`src/rtl/ir_fetch_sequencer.sv`:
```
// Instruction fetch/decode sequencer: walks the PC through memory, loads the IR, and hands decoded words to execute.
// Optional macro FETCH_TIMEOUT_EN adds a FETCH wait timeout that sets a sticky fault and halts.
module ir_fetch_sequencer #(
  parameter logic [15:0] RESET_PC    = 16'h0000,
  parameter logic [3:0]  HALT_OPCODE = 4'hF
`ifdef FETCH_TIMEOUT_EN
  , parameter int        TIMEOUT_CYC = 16
`endif
) (
  input  logic        i_clk,
  input  logic        i_rst_n,
  input  logic        i_run,
  input  logic        i_resume,
  output logic        o_mem_req,
  output logic [15:0] o_mem_addr,
  input  logic [15:0] i_mem_rdata,
  input  logic        i_mem_ack,
  output logic        o_ir_load,
  output logic [15:0] o_ir_d,
  input  logic [15:0] i_ir_q,
  output logic        o_exec_valid,
  output logic [3:0]  o_exec_opcode,
  output logic [11:0] o_exec_operand,
  input  logic        i_exec_ack,
  input  logic        i_branch_taken,
  input  logic [15:0] i_branch_target,
  output logic        o_halted,
  output logic        o_fault,
  output logic [15:0] o_instr_count
);

  // state  | meaning
  // IDLE   | waiting for run
  // FETCH  | mem_req held at pc until mem_ack
  // LOAD   | one-cycle IR capture strobe
  // DECODE | ir_q sampled: halt or hand to execute
  // EXEC   | exec_valid held until exec_ack
  // HALT   | parked until resume
  typedef enum logic [2:0] {
    S_IDLE, S_FETCH, S_LOAD, S_DECODE, S_EXEC, S_HALT
  } state_t;

  state_t      r_state, w_state_nxt;
  logic [15:0] r_pc, r_ir_d, r_count;
  logic        r_mem_req, r_ir_load, r_exec_valid, r_halted, r_fault;
  logic [3:0]  r_opcode;
  logic [11:0] r_operand;
  logic        w_is_halt;
  logic        w_timeout;

  assign w_is_halt = (i_ir_q[15:12] == HALT_OPCODE);

`ifdef FETCH_TIMEOUT_EN
  localparam int TW = $clog2(TIMEOUT_CYC + 1);
  logic [TW-1:0] r_wait;

  // Reloaded whenever outside FETCH, so every FETCH entry starts a fresh window.
  always_ff @(posedge i_clk or negedge i_rst_n) begin
    if (!i_rst_n)
      r_wait <= '0;
    else if (r_state != S_FETCH)
      r_wait <= TW'(TIMEOUT_CYC - 1);
    else if (r_wait != '0)
      r_wait <= r_wait - TW'(1);
  end

  assign w_timeout = (r_state == S_FETCH) && !i_mem_ack && (r_wait == '0);
`else
  assign w_timeout = 1'b0;
`endif

  always_ff @(posedge i_clk or negedge i_rst_n) begin
    if (!i_rst_n) r_state <= S_IDLE;
    else          r_state <= w_state_nxt;
  end

  always_comb begin
    w_state_nxt = r_state;
    case (r_state)
      S_IDLE:   if (i_run) w_state_nxt = S_FETCH;
      S_FETCH: begin
        if (i_mem_ack)      w_state_nxt = S_LOAD;
        else if (w_timeout) w_state_nxt = S_HALT;
      end
      S_LOAD:   w_state_nxt = S_DECODE;
      S_DECODE: w_state_nxt = w_is_halt ? S_HALT : S_EXEC;
      S_EXEC:   if (i_exec_ack) w_state_nxt = i_run ? S_FETCH : S_IDLE;
      S_HALT:   if (i_resume)   w_state_nxt = i_run ? S_FETCH : S_IDLE;
      default:  w_state_nxt = S_IDLE;
    endcase
  end

  // Strobes are registered from the next state so they line up with the state register.
  always_ff @(posedge i_clk or negedge i_rst_n) begin
    if (!i_rst_n) begin
      r_pc         <= RESET_PC;
      r_ir_d       <= 16'h0000;
      r_count      <= 16'h0000;
      r_mem_req    <= 1'b0;
      r_ir_load    <= 1'b0;
      r_exec_valid <= 1'b0;
      r_halted     <= 1'b0;
      r_fault      <= 1'b0;
      r_opcode     <= 4'h0;
      r_operand    <= 12'h000;
    end else begin
      r_mem_req    <= (w_state_nxt == S_FETCH);
      r_ir_load    <= (w_state_nxt == S_LOAD);
      r_exec_valid <= (w_state_nxt == S_EXEC);
      r_halted     <= (w_state_nxt == S_HALT);
      if (w_timeout)
        r_fault <= 1'b1;
      if (r_state == S_FETCH && i_mem_ack)
        r_ir_d <= i_mem_rdata;
      if (r_state == S_DECODE) begin
        if (w_is_halt) begin
          r_pc    <= r_pc + 16'd1;
          r_count <= r_count + 16'd1;
        end else begin
          r_opcode  <= i_ir_q[15:12];
          r_operand <= i_ir_q[11:0];
        end
      end
      if (r_state == S_EXEC && i_exec_ack) begin
        r_pc    <= i_branch_taken ? i_branch_target : r_pc + 16'd1;
        r_count <= r_count + 16'd1;
      end
    end
  end

  assign o_mem_req      = r_mem_req;
  assign o_mem_addr     = r_pc;
  assign o_ir_load      = r_ir_load;
  assign o_ir_d         = r_ir_d;
  assign o_exec_valid   = r_exec_valid;
  assign o_exec_opcode  = r_opcode;
  assign o_exec_operand = r_operand;
  assign o_halted       = r_halted;
  assign o_fault        = r_fault;
  assign o_instr_count  = r_count;

endmodule

```
`config.mk`:
```
export PLATFORM = asap7
export DESIGN_NAME = ir_fetch_sequencer
export DESIGN_NICKNAME = d
export VERILOG_FILES = /design/src/rtl/ir_fetch_sequencer.sv
export SDC_FILE = /design/constraint.sdc
export NUM_CORES = 1
export LEC_CHECK = 0
export BUFFER_PORTS_ARGS = -buffer_cell BUFx3_ASAP7_75t_R
export CAP_MARGIN = 30
export CORE_MARGIN = 1
export CORE_UTILIZATION = 38
export CORNER = WC
export DETAILED_ROUTE_END_ITERATION = 16
export GPL_ROUTABILITY_DRIVEN = 0
export PLACE_DENSITY = 0.67
export RECOVER_POWER = 50
export SYNTH_ARGS = -nofsm -noshare
export SYNTH_HDL_FRONTEND = slang
export SYNTH_SLANG_ARGS = --single-unit
```
`constraint.sdc`:
```
# times in ps, capacitances in fF
create_clock -name i_clk -period 400 [get_ports i_clk]
set_input_delay 80 -clock i_clk [delete_from_list [all_inputs] [get_ports i_clk]]
set_output_delay 80 -clock i_clk [all_outputs]
set_load 0.5 [all_outputs]
```
After elaboration in Yosys (flattened, before gate mapping) --
Cells that the tools add are included.
Word-level totals: flip-flop bits (word level) 71, bits of input ports 55, output and inout port bits 69, word-level logic and storage cells 44
Operators by class: add/sub/neg operators 2, eq/ne operators 10, multiplexer cells 14, bitwise gates (word level) 1, reduce and logical (&&, ||, !) cells 7
Operators with widths (count):
- 16-bit 2-to-1 mux | 7
- 16-bit by 1-bit adder with 16-bit output, second input constant | 2
- 3-bit one-hot mux with 6 select lines | 1
- 3-bit == test, second input constant | 4
- 3-bit 2-to-1 mux | 4
- 3-bit by 2-bit == test with 1-bit output, second input constant | 3
- 3-bit by 1-bit == test with 1-bit output, second input constant | 2
- 4-bit == test, second input constant | 1
- 2-bit AND reduction | 2
- 2-bit nonzero test | 2
- 3-bit logical NOT | 1
- 1-bit logical AND | 2
- 1-bit 2-to-1 mux | 2
- 1-bit NOT | 1

Longest topological paths before layout --
Gate-level depths: netlist (run 1).
word-level depth 4, depth in mapped cells 8, depth with buffers taken out 6

Least setup slack after synthesis (run 1) --
No wires, ideal clock.
path type flip-flop to flip-flop, start point register r_pc[3], in the netlist o_mem_addr[3], end point register r_pc[15], in the netlist o_mem_addr[15], setup time 32.4 ps, arrival time 395.3 ps, data required time 367.6 ps, slack -27.8 ps, cell stages (with the launch flop) 7, buffers on the path 1, clock period less this slack 427.8 ps, cells stage by stage DFFASRHQNx1 OR5x1 OR4x1 OA21x2 NOR2x1 OA211x2 BUFx6f
On the way: longest elaborated chain between the ends 4, elaborated cells on any way between the ends 5, those cells by class 1 x add/sub; 4 x mux
Ends and longest elaborated chain:
- start: declaration | RTL line 44 | logic [15:0] r_pc, r_ir_d, r_count;
- start signal: assignment | RTL line 117 | r_pc <= r_pc + 16'd1;
- start signal: assignment | RTL line 125 | r_pc <= i_branch_taken ? i_branch_target : r_pc + 16'd1;
- 16-bit by 1-bit adder with 16-bit output (*) | RTL line 117, 125
- 16-bit 2-to-1 mux | RTL line 116 | if (w_is_halt) begin
- 16-bit 2-to-1 mux | RTL line 115 | if (r_state == S_DECODE) begin
- 16-bit 2-to-1 mux (*) | RTL line 124 | if (r_state == S_EXEC && i_exec_ack) begin
Every way passes the cells marked *; elsewhere a longest branch is shown, timed or not. The select of a mux whose other input is x is not followed. A chain may end at the register's enable or synchronous reset.

Worst setup path in the final report (run 1) --
start point register r_state[2], end point register r_count[13], in the netlist o_instr_count[13]
On the way: longest elaborated chain between the ends 4, elaborated cells on any way between the ends 7, those cells by class 2 x eq/ne; 1 x mux; 4 x reduce/logical
Ends and longest elaborated chain:
- start: declaration | RTL line 43 | state_t r_state, w_state_nxt;
- start signal: assignment | RTL line 74 | else r_state <= w_state_nxt;
- 3-bit == test | RTL line 124
- 1-bit logical AND | RTL line 124
- 2-bit nonzero test (no line)
- 2-bit AND reduction (no line)
- end signal: assignment | RTL line 118 | r_count <= r_count + 16'd1;
- end signal: assignment | RTL line 126 | r_count <= r_count + 16'd1;
- end: declaration | RTL line 44
Parallel ways exist; a longest one is shown, timed or not.

==> flow_metrics.env, run 1 <==
export IMPL_outcome="finished, violations left"
export IMPL_violations="setup timing"
export IMPL_worstReg2RegStart="r_state[2]"
export IMPL_timing_fmax_mhz=2400
export IMPL_min_to="o_mem_addr[0]"
export IMPL_p_comb_share_pct=47.6
export IMPL_p_int_uw=515
export IMPL_io_buffers=122
export IMPL_period_share_pct=104
export IMPL_pwr_share_clk_pct=16.0
export IMPL_cp_start_kind="flop"
export IMPL_tns_ps=-118
export IMPL_dp_cells=679
export IMPL_ir_drop_mv=2.71
export IMPL_synthTopCellsByArea="DFFASRHQNx1 51%, INVx1 6.2%, AO21x1 5.6%"
export IMPL_cts_htree_levels=3
export IMPL_period_minus_slack_ps=417
export IMPL_clkTransAtPathRegs_ps=35
export IMPL_final_core_util_pct=55.7
export IMPL_crit_type="reg2reg"
export IMPL_area_growth_pct=43.7
export IMPL_pre_cts_ws_ps=-38.8
export IMPL_num_fill_cells=755
export IMPL_avgSynthCellArea_sq_um=0.144
export IMPL_worstHoldStart="i_branch_target[0]"
export IMPL_synth_compound_area_share_pct=17.4
export IMPL_clock_skew_ps=6.50
export IMPL_grt_start_max_net_pins=48
export IMPL_layout_drive_gt1_share_pct=43.6
export IMPL_synthXorXnorAreaFrac_pct=4.07
export IMPL_sw_frac_of_total_pct=32.0
export IMPL_synthArstFlopShare_pct=100
export IMPL_synth_top_area_share_pct=50.8
export IMPL_final_cell_count_no_fill=715
export IMPL_cts_tree="built"
export IMPL_clock_latency_ps=90
export IMPL_cp_required_ps=459
export IMPL_diodes=0
export IMPL_maxCapViolations=0
export IMPL_std_cell_rows=43
export IMPL_drv_slew=0
export IMPL_worst_r2r_cell_count=6
export IMPL_reg2reg_slack_ps=-17
export IMPL_hold_viol_final=0
export IMPL_ant_nets=0
export IMPL_drt_iter0_markers=65
export IMPL_core_sq_um=137
export IMPL_ys_ff_latch=71
export IMPL_syn_area_sq_um=53.0
export IMPL_tightest_slew_ps=315
export IMPL_synthSimpleGateAreaFrac_pct=18.0
export IMPL_critPathMaxStageDelay_ps=125
export IMPL_yosys_top_cells_count="75 x INVx1, 71 x DFFASRHQNx1, 34 x AO21x1"
export IMPL_vias=4228
export IMPL_drtPass1Iterations=4
export IMPL_die_y_um=13.8
export IMPL_relSlewSlack_pct=1.56
export IMPL_worstPathCellList="INVx3 -> AND4x2 -> OAI21x1 -> BUFx6f -> OR5x1 -> XNOR2x1"
export IMPL_grt_pass1_vias=3979
export IMPL_nets=680
export IMPL_arrival_ps=477
export IMPL_grtUsageTotal_pct=7.60
export IMPL_powerDensity_nw_per_um2=9970
export IMPL_cts_root_buf="BUFx4"
export IMPL_multi_input_area_sq_um=21.6
export IMPL_ys_seq_area_share_pct=50.8
export IMPL_endpoint_kind="flop"
export IMPL_wl_per_cell_um=1.69
export IMPL_gr_total_overflow=0
export IMPL_finalWorstSetupSlack_ps=-17.3
export IMPL_die_area_sq_um=191
export IMPL_synth_comb_area_leader="simple AND/OR/NAND/NOR gates"
export IMPL_synth_ff_type="DFFASRHQNx1"
export IMPL_rsz0062_at_grt="yes"
export IMPL_synthAdderAreaFrac_pct=0
export IMPL_routed_wl_um=1210
export IMPL_grt_pass1_wl_um=1900
export IMPL_ys_warn_count=1
export IMPL_clk_path_buf_depth=2
export IMPL_synth_largest_area_cell="DFFASRHQNx1"
export IMPL_ios=124
export IMPL_synth_distinct_cells=37
export IMPL_cts_sinks=71
export IMPL_start_util_pct=38.8
export IMPL_dp_hpwl_um=884
export IMPL_viasPerCell=5.91
export IMPL_seq_power_share_pct=36.3
export IMPL_synthCells=368
export IMPL_seq_area_sq_um=26.9
export IMPL_die_w_um=13.8
export IMPL_worst_path_max_fanout=5
export IMPL_hold_path_class="in2reg"
export IMPL_cts_made_buffers=9
export IMPL_leakagePower_nw=871
export IMPL_synth_most_common_cell="INVx1"
export IMPL_crit_path_top_delay_cell="DFFASRHQNx1"
export IMPL_p_switching_uw=243
export IMPL_r2r_end="o_instr_count[13]"
export IMPL_finalPower_uw=759
export IMPL_min_delay_path_depth=2
export IMPL_drc=0
export IMPL_setup_violations=15
## power groups by stage
stage | clock [mW] | combinational [mW] | sequential [mW]
after detailed placement | 0 | 0.338 | 0.280
final | 0.121 | 0.361 | 0.276
after floorplan | 0 | 0.202 | 0.278
after CTS | 0.123 | 0.345 | 0.277
after global placement | 0 | 0.336 | 0.279
after global routing | 0.129 | 0.382 | 0.280
## cell type report
cell class / instances / area share [%]
Timing Repair Buffer: 191 / 21.9
Multi-Input combinational cell: 202 / 28.3
Sequential cell: 71 / 35.4
Clock inverter: 1 / 0.115
Tap cell: 86 / 3.29
Clock buffer: 14 / 2.34
Tie cell: 72 / 4.14
Inverter: 78 / 4.56
## logic make-up after synthesis
family	count (synthesis)
simple gates	99
compound gates	88
xor+xnor	13
buf+inv	95
other cells	2
flops	71
## per-stage QoR
| step | hold WS [ps] | cell area [sq um] |
|---|---|---|
| 2_1_floorplan | 51.8 | 56.2 |
| 3_3_place_gp | 101 | 71.7 |
| 4_1_cts | 12.3 | 74.4 |
| 5_1_grt | 7.52 | 76.1 |
| 3_5_place_dp | 102 | 71.7 |
| 6_report | 14.0 | 76.1 |
## routing by layer
metal	routed length [um]	up-vias	global-route usage, %
M7	0	-	0
M6	0	0	0
M5	52	0	2.62
M4	110	65	2.95
M3	564	258	14.3
M2	478	2268	17.7
M1	-	1637	-
## sequential cells by signal, summed over array words and instances, names as in the netlist
register        cells
o_instr_count      16
o_ir_d             16
o_mem_addr         16
o_exec_operand     12
o_exec_opcode       4
r_state             3
o_exec_valid        1
o_halted            1
o_ir_load           1
o_mem_req           1
## timing repair
| action | in CTS | in global routing |
|---|---|---|
| gates resized for setup | 8 | 19 |
| setup buffers | 5 | 10 |
| hold endpoints to repair | 24 | 0 |
| setup endpoints to repair | 20 | 43 |
| gates cloned | 1 | 4 |
| pin swaps | 10 | 14 |
| hold buffers | 1 | 0 |
## cells in the final DEF (no fill, tap or decap), drive strengths merged, types with 2 or more instances in the layout
cell type / synthesis / routed
AO21: 34 / 34
OA21: 27 / 27
OR2: 6 / 6
NAND2: 19 / 19
AOI22: 4 / 4
AO32: 7 / 7
NOR2: 24 / 25
BUF: 17 / 205
OA211: 3 / 3
TIEHI: 1 / 71
OR4: 10 / 10
XNOR2: 13 / 13
NOR3: 2 / 2
OR3: 13 / 13
AO22: 6 / 6
AND4: 4 / 4
DFFASRHQN: 71 / 71
OAI21: 4 / 4
AND2: 7 / 7
AND5: 1 / 2
INV: 78 / 79
AND3: 7 / 7
OR5: 6 / 6
## critical path: cells and delay by family, from the launching register on
family,cells,cell delay (ps)
XOR/XNOR,1,20
flip-flops,1,124
buffers and inverters,2,63
AND/OR/NAND/NOR,2,143
AO/OA/AOI/OAI,1,35
## how the worst max path moves through the flow
stage / startpoint / slack (ps) / end / depth (start not counted)
2_1_floorplan: o_mem_addr[0] / -19 / o_mem_addr[15] / 6
3_3_place_gp: i_ir_q[15] / -33 / o_instr_count[13] / 7
3_5_place_dp: i_ir_q[15] / -39 / o_instr_count[7] / 7
4_1_cts: r_state[2] / -21 / o_instr_count[13] / 6
5_1_grt: r_state[2] / -29 / o_instr_count[13] / 6
6_report: r_state[2] / -17 / o_instr_count[13] / 6
Power figures use the tool's default switching activity.
==> run 2, diff against run 1 <==
- CORE_UTILIZATION: 38 -> 35
- PLACE_DENSITY: 0.67 -> 0.63
==> run 2 against run 1 <==
The run still ends with setup timing unresolved. Combinational power fell by 5%. First-iteration DRC count grew 26%. Clock power about the same. Clock skew is 0.35 ps lower. Fmax up 2.0%. Final cell count down 1.4%. Register-to-register slack better by 8 ps. Hold slack got worse by 0.87 ps. Global-route usage shrank 0.54 points. Critical path depth did not move. Critical path type unchanged. Largest cell class unchanged. Largest power group unchanged. Highest routed layer unchanged.
==> flow_metrics.env, run 2 (synthesis gave the netlist of run 1 again) <==
export IMPL_cp_required_ps=460
export IMPL_final_cell_area_sq_um=74.9
export IMPL_period_minus_slack_ps=409
export IMPL_finalPower_uw=739
export IMPL_arrival_ps=469
export IMPL_multi_input_area_sq_um=21.4
export IMPL_worstReg2RegStart="r_state[2]"
export IMPL_critPathMaxStageDelay_ps=118
export IMPL_cts_sinks=71
export IMPL_gr_total_overflow=0
export IMPL_hold_viol_final=0
export IMPL_grt_pass1_wl_um=1900
export IMPL_crit_start="r_state[2]"
export IMPL_finalWorstSetupSlack_ps=-9.08
export IMPL_timing_fmax_mhz=2440
export IMPL_pre_cts_ws_ps=-18.8
export IMPL_final_cell_mix="123 x BUFx3, 75 x INVx1, 71 x DFFASRHQNx1, 71 x TIEHIx1, 44 x BUFx2"
export IMPL_crit_family="simple AND/OR/NAND/NOR gates"
export IMPL_clkTransAtPathRegs_ps=33
export IMPL_grt_start_max_net_pins=35
export IMPL_dp_hpwl_um=903
export IMPL_r2r_end="o_instr_count[13]"
export IMPL_endpoint_kind="flop"
export IMPL_setup_violations=7
export IMPL_num_fill_cells=817
export IMPL_crit_cells=6
export IMPL_ant_nets=0
export IMPL_hold_path_class="in2reg"
export IMPL_worst_r2r_cell_count=6
export IMPL_final_cell_count_no_fill=705
export IMPL_drc=0
export IMPL_reg2reg_slack_ps=-9
export IMPL_worstPathCellList="INVx3 -> AND4x2 -> OAI21x1 -> BUFx6f -> OR5x1 -> XNOR2x1"
export IMPL_layout_drive_gt1_share_pct=42.0
export IMPL_wl_per_cell_um=1.68
export IMPL_violations="setup timing"
export IMPL_rsz0062_at_grt="yes"
export IMPL_dp_cells=682
export IMPL_cts_made_buffers=9
export IMPL_core_sq_um=149
export IMPL_viasPerCell=5.98
export IMPL_routed_wl_um=1190
export IMPL_worst_path_max_fanout=5
export IMPL_tightest_slew_ps=225
export IMPL_powerDensity_nw_per_um2=9860
export IMPL_maxCapViolations=0
export IMPL_relSlewSlack_pct=29.7
export IMPL_diodes=0
export IMPL_grtUsageTotal_pct=7.07
export IMPL_cts_htree_levels=3
export IMPL_start_util_pct=35.6
export IMPL_cp_start_kind="flop"
export IMPL_ios=124
export IMPL_outcome="finished, violations left"
export IMPL_drt_iter0_markers=82
export IMPL_std_cell_rows=45
export IMPL_crit_path_top_delay_cell="DFFASRHQNx1"
export IMPL_die_y_um=14.3
export IMPL_cts_tree="built"
export IMPL_grt_pass1_vias=4108
export IMPL_io_buffers=122
export IMPL_die_area_sq_um=205
export IMPL_nets=666
export IMPL_final_common_cell="BUFx3"
export IMPL_tns_ps=-35.9
export IMPL_clk_path_buf_depth=2
export IMPL_ir_drop_mv=2.26
export IMPL_area_growth_pct=41.5
export IMPL_vias=4213
export IMPL_die_w_um=14.3
export IMPL_placed_cell_area_sq_um=72.0
export IMPL_crit_type="reg2reg"
export IMPL_seq_area_sq_um=26.9
export IMPL_worst_path_buf_inv=2
export IMPL_clock_skew_ps=6.15
export IMPL_drtPass1Iterations=3
export IMPL_leakagePower_nw=848
export IMPL_drv_slew=0
export IMPL_cts_root_buf="BUFx4"
export IMPL_clock_latency_ps=91
export IMPL_period_share_pct=102
export IMPL_critPathCapture="o_instr_count[13]"
-- run 2: cell count changes in the layout (fill, tap and decap cells not counted), moves of 2 or more --
| cell | before | now |
|---|---|---|
| BUFx12f | 2 | 0 |
| BUFx6f | 7 | 9 |
| BUFx2 | 58 | 44 |
| BUFx3 | 125 | 123 |
-- run 2: layout make-up --
cell class | count | share of cell area (%)
Tie cell | 72 | 4.20
Multi-Input combinational cell | 202 | 28.5
Timing Repair Buffer | 177 | 20.7
Sequential cell | 71 | 35.9
Clock inverter | 1 | 0.117
Tap cell | 90 | 3.50
Inverter | 78 | 4.63
Clock buffer | 14 | 2.37
-- run 2: timing repair --
| action | CTS | global route |
|---|---|---|
| setup buffers | 3 | 1 |
| pin swaps | 7 | 4 |
| cloned | 1 | 1 |
| hold buffers | 1 | 1 |
| endpoints found under the hold margin | 11 | 2 |
| resized for setup | 6 | 8 |
| setup endpoints to repair | 20 | 43 |
-- run 2: layer usage --
layer,routed length (um),vias up,global-route usage [%],share of wire [%]
M4,130,83,2.81,11
M6,0,0,0,0
M7,0,-,0,0
M1,-,1609,-,-
M5,70,0,3.79,5.9
M2,448,2218,15.6,38
M3,538,303,12.8,45
-- run 2: worst min path at each step --
stage,cells after the start,endpoint,slack (ps),startpoint
floorplan,0,o_exec_opcode[0],52,i_rst_n
detailed placement,1,o_exec_operand[9],83,i_rst_n
global placement,1,o_exec_operand[9],83,i_rst_n
CTS,2,o_exec_operand[9],2,i_rst_n
global route,2,o_ir_d[6],3,i_mem_rdata[6]
finish,2,o_ir_d[5],13,i_mem_rdata[5]
-- run 2: where the power goes --
group / switching, mW / internal, mW / leakage [nW] / total (mW)
clock: 0.0542 / 0.0655 / 33.2 / 0.120
sequential: 0.0417 / 0.235 / 167 / 0.276
combinational: 0.140 / 0.202 / 648 / 0.342
-- run 2: metrics by stage --
step                      hold WS (ps)  utilization, %
after floorplan                   51.8               -
after global placement            83.4            48.4
after detailed placement          83.5            48.4
after CTS                         1.52            50.0
after global routing              3.26            50.3
final                             13.1            50.3
==> run 3, diff against run 2 <==
- PLACE_DENSITY: 0.63 -> 0.61
- clock period: 400 -> 470 ps (I/O delays scaled with it)
==> run 3 against run 2 <==
The run ends with slew limit unresolved. Largest power group unchanged. Sequential cell count unchanged. Combinational power down 26%. Highest routed layer unchanged. First-iteration DRC count up 9.8%. Fmax down 5.5%. Critical path type unchanged. Count of clock-buffer cells in the layout down 4. Sequential power down 14%. Register-to-register slack better by 46 ps.
==> flow_metrics.env, run 3 (synthesis gave the netlist of run 1 again) <==
export IMPL_relSlewSlack_pct=-0.580
export IMPL_worst_path_max_fanout=5
export IMPL_final_cell_count_no_fill=665
export IMPL_sw_frac_of_total_pct=34.3
export IMPL_drc=0
export IMPL_dp_hpwl_um=856
export IMPL_num_fill_cells=830
export IMPL_grt_busiest_layer="M2"
export IMPL_hold_viol_final=0
export IMPL_crit_type="reg2reg"
export IMPL_vias=4021
export IMPL_cts_made_buffers=9
export IMPL_leakagePower_nw=722
export IMPL_use_m3_pct=12.9
export IMPL_cts_post_setup_buffers_inserted=0
export IMPL_viasPerCell=6.05
export IMPL_io_buffers=122
export IMPL_grt_pass1_vias=3976
export IMPL_final_cell_mix="92 x BUFx3, 75 x INVx1, 71 x DFFASRHQNx1, 71 x TIEHIx1, 45 x BUFx2"
export IMPL_period_share_pct=92.1
export IMPL_worstPathCellList="OR5x1 -> OR4x1 -> OA21x2 -> NOR2x1 -> OA211x2"
export IMPL_diodes=0
export IMPL_finalPower_uw=584
export IMPL_rsz0062_at_grt="no"
export IMPL_drv_slew=49
export IMPL_grtUsagem4_pct=2.93
export IMPL_arrival_ps=499
export IMPL_clkTransAtPathRegs_ps=36
export IMPL_ios=124
export IMPL_p_comb_share_pct=43.5
export IMPL_die_y_um=14.3
export IMPL_cts_htree_levels=3
export IMPL_critPathMaxStageDelay_ps=106
export IMPL_core_sq_um=149
export IMPL_cts_root_buf="BUFx4"
export IMPL_setup_violations=0
export IMPL_timing_fmax_mhz=2310
export IMPL_pre_cts_ws_ps=8.22
export IMPL_clk_path_buf_depth=2
export IMPL_outcome="finished, violations left"
export IMPL_seq_area_sq_um=26.9
export IMPL_ir_drop_mv=2.00
export IMPL_multi_input_area_sq_um=20.9
export IMPL_cts_sinks=71
export IMPL_grt_start_max_net_pins=49
export IMPL_cp_start_kind="flop"
export IMPL_grt_pass1_wl_um=1850
export IMPL_endpoint_kind="flop"
export IMPL_start_util_pct=35.6
export IMPL_p_int_uw=383
export IMPL_tns_ps=0
export IMPL_finalWorstSetupSlack_ps=37.0
export IMPL_p_switching_uw=200
export IMPL_ant_nets=0
export IMPL_pwr_share_clk_pct=15.7
export IMPL_hold_path_class="in2reg"
export IMPL_grtUsageTotal_pct=7.02
export IMPL_die_w_um=14.3
export IMPL_wl_per_cell_um=1.73
export IMPL_cts_tree="built"
export IMPL_drtPass1Iterations=2
export IMPL_powerDensity_nw_per_um2=8310
export IMPL_drt_iter0_markers=90
export IMPL_dp_cells=648
export IMPL_routed_wl_um=1150
export IMPL_period_minus_slack_ps=433
export IMPL_std_cell_rows=45
export IMPL_use_m2_pct=14.4
export IMPL_cts_resized_gates=0
export IMPL_nets=625
export IMPL_layout_drive_gt1_share_pct=37.7
export IMPL_crit_path_top_delay_cell="DFFASRHQNx1"
export IMPL_violations="slew limit"
export IMPL_area_growth_pct=32.8
export IMPL_final_core_util_pct=47.2
export IMPL_tightest_slew_ps=322
export IMPL_hold_buffers=0
export IMPL_die_area_sq_um=205
export IMPL_maxCapViolations=0
export IMPL_seq_power_share_pct=40.8
export IMPL_clock_latency_ps=94
export IMPL_gr_total_overflow=0
export IMPL_clock_skew_ps=6.10
export IMPL_final_common_cell="BUFx3"
export IMPL_cp_required_ps=536
run 3: through the flow:
step	instance area (sq um)	hold slack (ps)
final	70.3	23.3
after global routing	70.3	13.5
after CTS	70.8	0.770
after detailed placement	69.0	97.9
after global placement	69.0	96.5
after floorplan	56.0	65.8
run 3: path summary, 6_finish.rpt:
| kind | start | slack [ps] | cells past startpoint | to |
|---|---|---|---|---|
| worst max-delay path | o_mem_addr[4] | 37 | 5 | o_mem_addr[15] |
| worst min-delay path | i_mem_rdata[5] | 23 | 2 | o_ir_d[5] |
| worst max register to register | o_mem_addr[4] | 37 | 5 | o_mem_addr[15] |
| worst min register to register | o_mem_addr[10] | 98 | 1 | o_mem_addr[10] |
| max in group asynchronous | i_rst_n | 184 | 3 | o_mem_addr[2] |
| min in group asynchronous | i_rst_n | 40 | 2 | o_instr_count[15] |
run 3: final cells by class:
type	instances	share of cell area [%]
well taps	90	3.73
clock inverters	6	1.04
repair buffers	138	16.3
inverters	78	4.93
clock buffers	10	1.55
flip-flops and latches	71	38.3
tie cells	72	4.48
multi-input cells	200	29.7
run 3: routing by layer:
layer	routed length [um]	up-vias
M6	0	0
M5	87	0
M2	416	2151
M7	0	-
M3	534	261
M4	109	85
M1	-	1524
run 3: power by group through the flow:
stage / combinational, mW / sequential, mW / clock [mW]
floorplan: 0.171 / 0.237 / 0
global placement: 0.267 / 0.241 / 0
detailed placement: 0.268 / 0.242 / 0
CTS: 0.269 / 0.239 / 0.0940
global route: 0.271 / 0.242 / 0.0991
finish: 0.254 / 0.238 / 0.0919
run 3: critical path, delay by kind of cell (launching register included):
kind             cells  cell delay [ps]
flip-flops           1              106
AO/OA/AOI/OAI        2               94
AND/OR/NAND/NOR      3              203
